===== src/rtl/data_memory_pkg.sv =====
// data_memory_pkg: access size encodings, FSM state type and lane helpers shared by the data memory
package dmem_pkg;
    localparam logic [1:0] SZ_BYTE  = 2'd0;
    localparam logic [1:0] SZ_HALF  = 2'd1;
    localparam logic [1:0] SZ_WORD  = 2'd2;
    localparam logic [1:0] SZ_DWORD = 2'd3;

    typedef enum logic [1:0] {ST_IDLE, ST_WAIT, ST_RESP, ST_INIT} state_t;

    function automatic logic [7:0] size_bytes_mask(input logic [1:0] size);
        return size == SZ_BYTE ? 8'h01 : size == SZ_HALF ? 8'h03 : size == SZ_WORD ? 8'h0f : 8'hff;
    endfunction

    function automatic logic [2:0] align_mask(input logic [1:0] size);
        return (3'd1 << size) - 3'd1;
    endfunction
endpackage


===== src/rtl/data_memory_if.sv =====
// data_memory_if: request/response bus of the data memory
interface data_memory_if #(parameter int DATA_W = 64);
    logic              req_valid;
    logic              req_ready;
    logic              write_en;
    logic [1:0]        size;
    logic [63:0]       address;
    logic [DATA_W-1:0] data_in;
    logic              rsp_valid;
    logic [DATA_W-1:0] out;
    logic              fault;
    logic              busy;

    modport master(output req_valid, write_en, size, address, data_in,
                   input req_ready, rsp_valid, out, fault, busy);
    modport slave(input req_valid, write_en, size, address, data_in,
                  output req_ready, rsp_valid, out, fault, busy);
endinterface


===== src/rtl/dmem_lane_ctrl.sv =====
// dmem_lane_ctrl: byte enables, store alignment and zero-extended load extraction for one doubleword
module dmem_lane_ctrl
    import dmem_pkg::*;
#(
    parameter int DATA_W = 64
) (
    input  logic [1:0]          size,
    input  logic [2:0]          lane,
    input  logic [DATA_W-1:0]   store_data,
    input  logic [DATA_W-1:0]   rd_data,
    output logic [DATA_W/8-1:0] be,
    output logic [DATA_W-1:0]   wr_data,
    output logic [DATA_W-1:0]   ld_data
);
    localparam int NB = DATA_W / 8;

    logic [7:0]        bm;
    logic [DATA_W-1:0] shifted;

    // shift store data up to its lane, shift load data down and mask off bytes beyond the access size
    always_comb begin
        bm = size_bytes_mask(size);
        be = NB'(bm) << lane;
        wr_data = store_data << {lane, 3'b000};
        shifted = rd_data >> {lane, 3'b000};
        ld_data = '0;
        for (int i = 0; i < NB; i++) ld_data[i*8 +: 8] = bm[i] ? shifted[i*8 +: 8] : 8'h00;
    end
endmodule


===== src/rtl/data_memory.sv =====
// data_memory: LEGv8 doubleword data memory with wait states; DATA_MEMORY_INIT_EN adds a reset-time i*100 fill sweep
module data_memory
    import dmem_pkg::*;
#(
    parameter int DATA_W      = 64,
    parameter int DEPTH       = 32,
    parameter int WAIT_CYCLES = 0
) (
    input logic         clk,
    input logic         reset,
    data_memory_if.slave bus
);
    localparam int AW = $clog2(DEPTH);
    localparam logic [2:0] LAST_WAIT = 3'(WAIT_CYCLES - 1);

    state_t            state, state_n;
    logic [2:0]        cnt;
    logic              wr_q;
    logic [1:0]        size_q;
    logic [63:0]       addr_q;
    logic [DATA_W-1:0] din_q, out_q;
    logic [DATA_W-1:0] mem [DEPTH];
    logic [AW-1:0]     idx;
    logic              fault_c, commit;
    logic [DATA_W/8-1:0] be;
    logic [DATA_W-1:0] wdata, ldata, rdata;
`ifdef DATA_MEMORY_INIT_EN
    logic [AW-1:0]     ptr;
`endif

    assign idx     = addr_q[AW+2:3];
    assign rdata   = mem[idx];
    assign fault_c = |(addr_q[2:0] & align_mask(size_q)) || addr_q >= 64'(DEPTH * 8);
    assign commit  = state == ST_RESP && !fault_c && !reset;

    dmem_lane_ctrl #(.DATA_W(DATA_W)) u_lane (
        .size(size_q),
        .lane(addr_q[2:0]),
        .store_data(din_q),
        .rd_data(rdata),
        .be(be),
        .wr_data(wdata),
        .ld_data(ldata)
    );

    // state register and wait-state counter; reset abandons any access in flight
    always_ff @(posedge clk) begin
        if (reset) begin
`ifdef DATA_MEMORY_INIT_EN
            state <= ST_INIT;
`else
            state <= ST_IDLE;
`endif
            cnt <= '0;
        end else begin
            state <= state_n;
            cnt <= (state == ST_WAIT && state_n == ST_WAIT) ? cnt + 3'd1 : '0;
        end
    end

    // next-state logic
    always_comb begin
        state_n = state;
        unique case (state)
            ST_IDLE: if (bus.req_valid) state_n = WAIT_CYCLES > 0 ? ST_WAIT : ST_RESP;
            ST_WAIT: if (cnt == LAST_WAIT) state_n = ST_RESP;
            ST_RESP: state_n = ST_IDLE;
`ifdef DATA_MEMORY_INIT_EN
            ST_INIT: if (ptr == AW'(DEPTH - 1)) state_n = ST_IDLE;
`else
            ST_INIT: state_n = ST_IDLE;
`endif
        endcase
    end

    // capture the request when it is accepted
    always_ff @(posedge clk) begin
        if (state == ST_IDLE && bus.req_valid) begin
            wr_q   <= bus.write_en;
            size_q <= bus.size;
            addr_q <= bus.address;
            din_q  <= bus.data_in;
        end
    end

    // load result is held between load responses; faulting loads leave it alone
    always_ff @(posedge clk) begin
        if (reset) out_q <= '0;
        else if (commit && !wr_q) out_q <= ldata;
    end

`ifdef DATA_MEMORY_INIT_EN
    // sweep pointer for the reset-time fill
    always_ff @(posedge clk) begin
        if (reset) ptr <= '0;
        else if (state == ST_INIT) ptr <= ptr + 1'b1;
    end
`endif

    // memory array: fill sweep writes whole words, stores write only their enabled bytes
    always_ff @(posedge clk) begin
`ifdef DATA_MEMORY_INIT_EN
        if (!reset && state == ST_INIT) mem[ptr] <= DATA_W'(ptr) * DATA_W'(100);
`endif
        if (commit && wr_q)
            for (int i = 0; i < DATA_W / 8; i++)
                if (be[i]) mem[idx][i*8 +: 8] <= wdata[i*8 +: 8];
    end

    assign bus.req_ready = state == ST_IDLE;
    assign bus.rsp_valid = state == ST_RESP;
    assign bus.fault     = state == ST_RESP && fault_c;
    assign bus.out       = (state == ST_RESP && !wr_q && !fault_c) ? ldata : out_q;
`ifdef DATA_MEMORY_INIT_EN
    assign bus.busy      = state == ST_INIT;
`else
    assign bus.busy      = 1'b0;
`endif
endmodule


===== src/flat_wrapper.sv =====
// flat-port wrapper written by rule: the top's interface ports become plain ports
module data_memory_flat import dmem_pkg::*;
#(
    parameter int DATA_W      = 64,
    parameter int DEPTH       = 32,
    parameter int WAIT_CYCLES = 0
)
  (clk, reset, bus_req_valid, bus_write_en, bus_size, bus_address, bus_data_in, bus_req_ready, bus_rsp_valid, bus_out, bus_fault, bus_busy);
  data_memory_if #(.DATA_W(DATA_W)) bus_i ();
  input logic clk;
  input logic reset;
  input wire logic [$bits(bus_i.req_valid)-1:0] bus_req_valid;
  input wire logic [$bits(bus_i.write_en)-1:0] bus_write_en;
  input wire logic [$bits(bus_i.size)-1:0] bus_size;
  input wire logic [$bits(bus_i.address)-1:0] bus_address;
  input wire logic [$bits(bus_i.data_in)-1:0] bus_data_in;
  output wire logic [$bits(bus_i.req_ready)-1:0] bus_req_ready;
  output wire logic [$bits(bus_i.rsp_valid)-1:0] bus_rsp_valid;
  output wire logic [$bits(bus_i.out)-1:0] bus_out;
  output wire logic [$bits(bus_i.fault)-1:0] bus_fault;
  output wire logic [$bits(bus_i.busy)-1:0] bus_busy;
  assign bus_i.req_valid = bus_req_valid;
  assign bus_i.write_en = bus_write_en;
  assign bus_i.size = bus_size;
  assign bus_i.address = bus_address;
  assign bus_i.data_in = bus_data_in;
  assign bus_req_ready = bus_i.req_ready;
  assign bus_rsp_valid = bus_i.rsp_valid;
  assign bus_out = bus_i.out;
  assign bus_fault = bus_i.fault;
  assign bus_busy = bus_i.busy;
  data_memory #(.DATA_W(DATA_W), .DEPTH(DEPTH), .WAIT_CYCLES(WAIT_CYCLES)) u_core (.clk(clk), .reset(reset), .bus(bus_i));
endmodule

===== config.mk =====
export PLATFORM = ihp-sg13g2
export DESIGN_NAME = data_memory_flat
export DESIGN_NICKNAME = d
export VERILOG_FILES = /design/src/rtl/data_memory_pkg.sv /design/src/rtl/data_memory_if.sv /design/src/rtl/dmem_lane_ctrl.sv /design/src/rtl/data_memory.sv /design/src/flat_wrapper.sv
export SDC_FILE = /design/constraint.sdc
export NUM_CORES = 2
export LEC_CHECK = 0
export BUFFER_PORTS_ARGS = -buffer_cell sg13g2_buf_1
export CORE_UTILIZATION = 55
export DETAILED_ROUTE_END_ITERATION = 10
export GPL_TIMING_DRIVEN = 0
export PLACE_DENSITY = 0.75
export SLEW_MARGIN = 20
export SYNTH_ARGS = -nofsm -noshare
export SYNTH_HDL_FRONTEND = slang
export SYNTH_SLANG_ARGS = --single-unit

===== constraint.sdc =====
create_clock -name clk -period 3.7 [get_ports clk]
set_input_delay 0.74 -clock clk [delete_from_list [all_inputs] [get_ports clk]]
set_output_delay 0.74 -clock clk [all_outputs]
set_load 0.02 [all_outputs]

==> qor.txt <==
clock root cell = buf_16
GR Util All Layers = 0.223
commonest non-fill, non-tap cell in the layout = tiehi
Mapped Cells = 10,200
pwr dens = 262 mW/mm^2
Leakage = 9280 nW
PortBufs = 200
nets = 14,400
vias in the first global route = 92,600
register area share after synthesis = 0.537
area grow syn2layout = 26.7%
Worst Hold Class = reg -> reg
Die X = 646 um
antenna violations before repair = 14
# clock sinks = 2,253
Req. time, crit path = 4050 ps
Cell variety after synth = 41
clk buf depth = 4
global-route wire length before repair = 980,000 um
WL Metal4 = 127,000 um
synthesized area = 0.206 sq mm
area occupied by multi-input gates = 0.0751 sq mm
worst-skew pair later-pin latency = 480 ps
FP Rows = 161
Max Clk Rate = 227 MHz
H-tree depth = 6
Initial DRC Count = 13,800
antenna viol nets, final = 0
Clock Skew = 19.0 ps
Finished Cell Area = 0.261 sq mm
Worst Path Buf+Inv = 29
gp weighted congestion = 0.627
CP most frequent cell = buf_1
Routed Metal3 length = 310,000 um
vias per cell = 7.20
CTS tree = built
biggest fanout along the worst timing path = 8
fin crit share = 1.19
Initial Utilization = 0.553
filler instances = 15,400
Yosys reg bits = 2,253
critical path type = reg -> reg
vias = 103,000
critical path's largest stage delay = 600 ps
DR pass1 iterations = 5
final WL = 762,000 um
endpoints failing setup = 50
Tightest Pin Transition = 1070 ps
xor and xnor area share after synthesis = 0.000141
clock slew at reported path FFs = 30 ps
Pins Over Slew Limit = 0
post-synthesis simple-gate area fraction = 0.130
crit path capture type = register
largest net degree at the start of global routing = 17
Slowest cell on crit path = nand4_1
Fin. Hold Viols = 0
FF/Latch Area = 0.110 sq mm
final worst slack = -708 ps
max-cap violations = 0
post-synthesis compound-gate area fraction = 0.111
status = finished with violations
share of cells above drive strength 1 = 0.155
final core occ = 0.701
max-fanout violation count = 3
worst path arrival time = 4760 ps
Tapcell Cnt = 0
total grt overflow = 0
hpwl dp = 581,000 um
largest family of logic cells by synthesized area = simple AND/OR/NAND/NOR gates
Die Height = 646 um
DRC viols = 0
syn_area_per_cell = 20.1 sq um
Worst IR Drop VDD = 15.0 mV
minimum clock period = 4410 ps
Core Region = 0.372 sq mm
Ys Warns = 1
Slew headroom = 0.572
CTS Buf Count = 363
failing checks = max-fanout violations, negative setup slack
Main synth FF type = dfrbpq_1
post-DR wirelength/cell = 53.3 um
commonest cells after routing, fill and taps aside = 2,253 x tiehi, 2,251 x dfrbpq_1, 2,239 x o21ai_1
Startpoint Class = register
I/O pins = 202
die area = 0.418 sq mm
RSZ-0062 raised after global routing = true
Metal2 Wirelength = 290,000 um
mux share of post-synthesis cell area = 0.120
Post-DP Area = 0.229 sq mm
CP delay by family, top = buffers and inverters
-- metal layers --
layer,share of wire,vias to the layer above,track usage
Metal5,0.046,-,0.0309
Metal2,0.38,48800,0.453
Metal1,-,43300,-
Metal4,0.17,1264,0.0828
Metal3,0.41,9434,0.340
-- cell families (layout without fill, tap and decap cells) --
family,after synthesis,count (layout)
compound gates,2476,2476
xor+xnor,2,2
buf+inv,1298,3080
flops,2253,2253
mux,894,894
other cells,2,2270
simple gates,3319,3319
-- synth_stat cells, types with 37 or more instances --
library cell,count,area [sq um]
a21oi_1,66,599
nand3_1,48,435
mux4_1,422,16100
nor3_1,89,807
dfrbpq_1,2253,110000
and2_1,49,445
nor4_1,60,653
or2_1,46,417
buf_4,329,4780
a22oi_1,132,1430
inv_1,55,299
buf_1,367,2660
nand2b_1,82,744
nand2_2,268,2920
mux2_1,471,8550
buf_8,361,8510
nand2_1,2230,16200
nand4_1,37,403
o21ai_1,2239,20300
nor2_1,297,2160
buf_2,103,934
buf_16,82,3720
-- worst min-delay path, delay by kind of cell, from the launching register on --
| kind | cells | cell delay [ps] |
|---|---|---|
| flops | 1 | 180 |
| simple gates | 1 | 30 |
| compound gates | 1 | 40 |
-- worst paths after layout --
check,start,depth (start not counted),to,slack [ps]
setup / recovery,register,36,u_core.out_q[9],-710
hold / removal,u_core.mem[25][61],2,u_core.mem[25][61],280
setup reg to reg,register,36,u_core.out_q[9],-710
hold reg to reg,u_core.mem[25][61],2,u_core.mem[25][61],280
-- through the flow --
step	setup TNS, ps	power [mW]	setup WS (ps)	cells	hold slack [ps]
3_5_place_dp	-228310	42.4	-3310	13400	275
3_3_place_gp	-8660	41.3	-750	12700	268
2_1_floorplan	0	37.9	1310	12500	260
6_report	-14370	68.1	-708	14300	281
4_1_cts	-23510	66.7	-575	14100	275
5_1_grt	-29230	68.6	-775	14300	286
-- report_power, final --
part	switching, mW	internal, mW	total (mW)
Sequential	0.0943	33.2	33.3
Clock	8.15	15.8	23.9
Combinational	6.67	4.24	10.9
Total	14.9	53.2	68.1
-- flip-flops by register name, summed over array words and instances (netlist names), named ones only --
signal	count
u_core.wr_q	1
u_core.mem	2048
u_core.addr_q	64
u_core.size_q	2
u_core.state	2
u_core.cnt	3
u_core.out_q	64
u_core.din_q	64
-- final cells by class --
class | instances | share of cell area
diodes | 16 | 0.000334
plain buffers | 1219 | 0.0853
clock buffers | 402 | 0.0699
inverters | 56 | 0.00136
multi-input cells | 6691 | 0.288
flip-flops and latches | 2253 | 0.424
tie cells | 2254 | 0.0628
repair buffers | 1403 | 0.0686
-- timing repair --
action,CTS,global route
gates resized for setup,891,306
pin swaps,120,137
endpoints found under the setup margin,140,66
hold buffers,0,0
setup buffers,305,201
No activity file was read; power rests on OpenSTA's default activity.
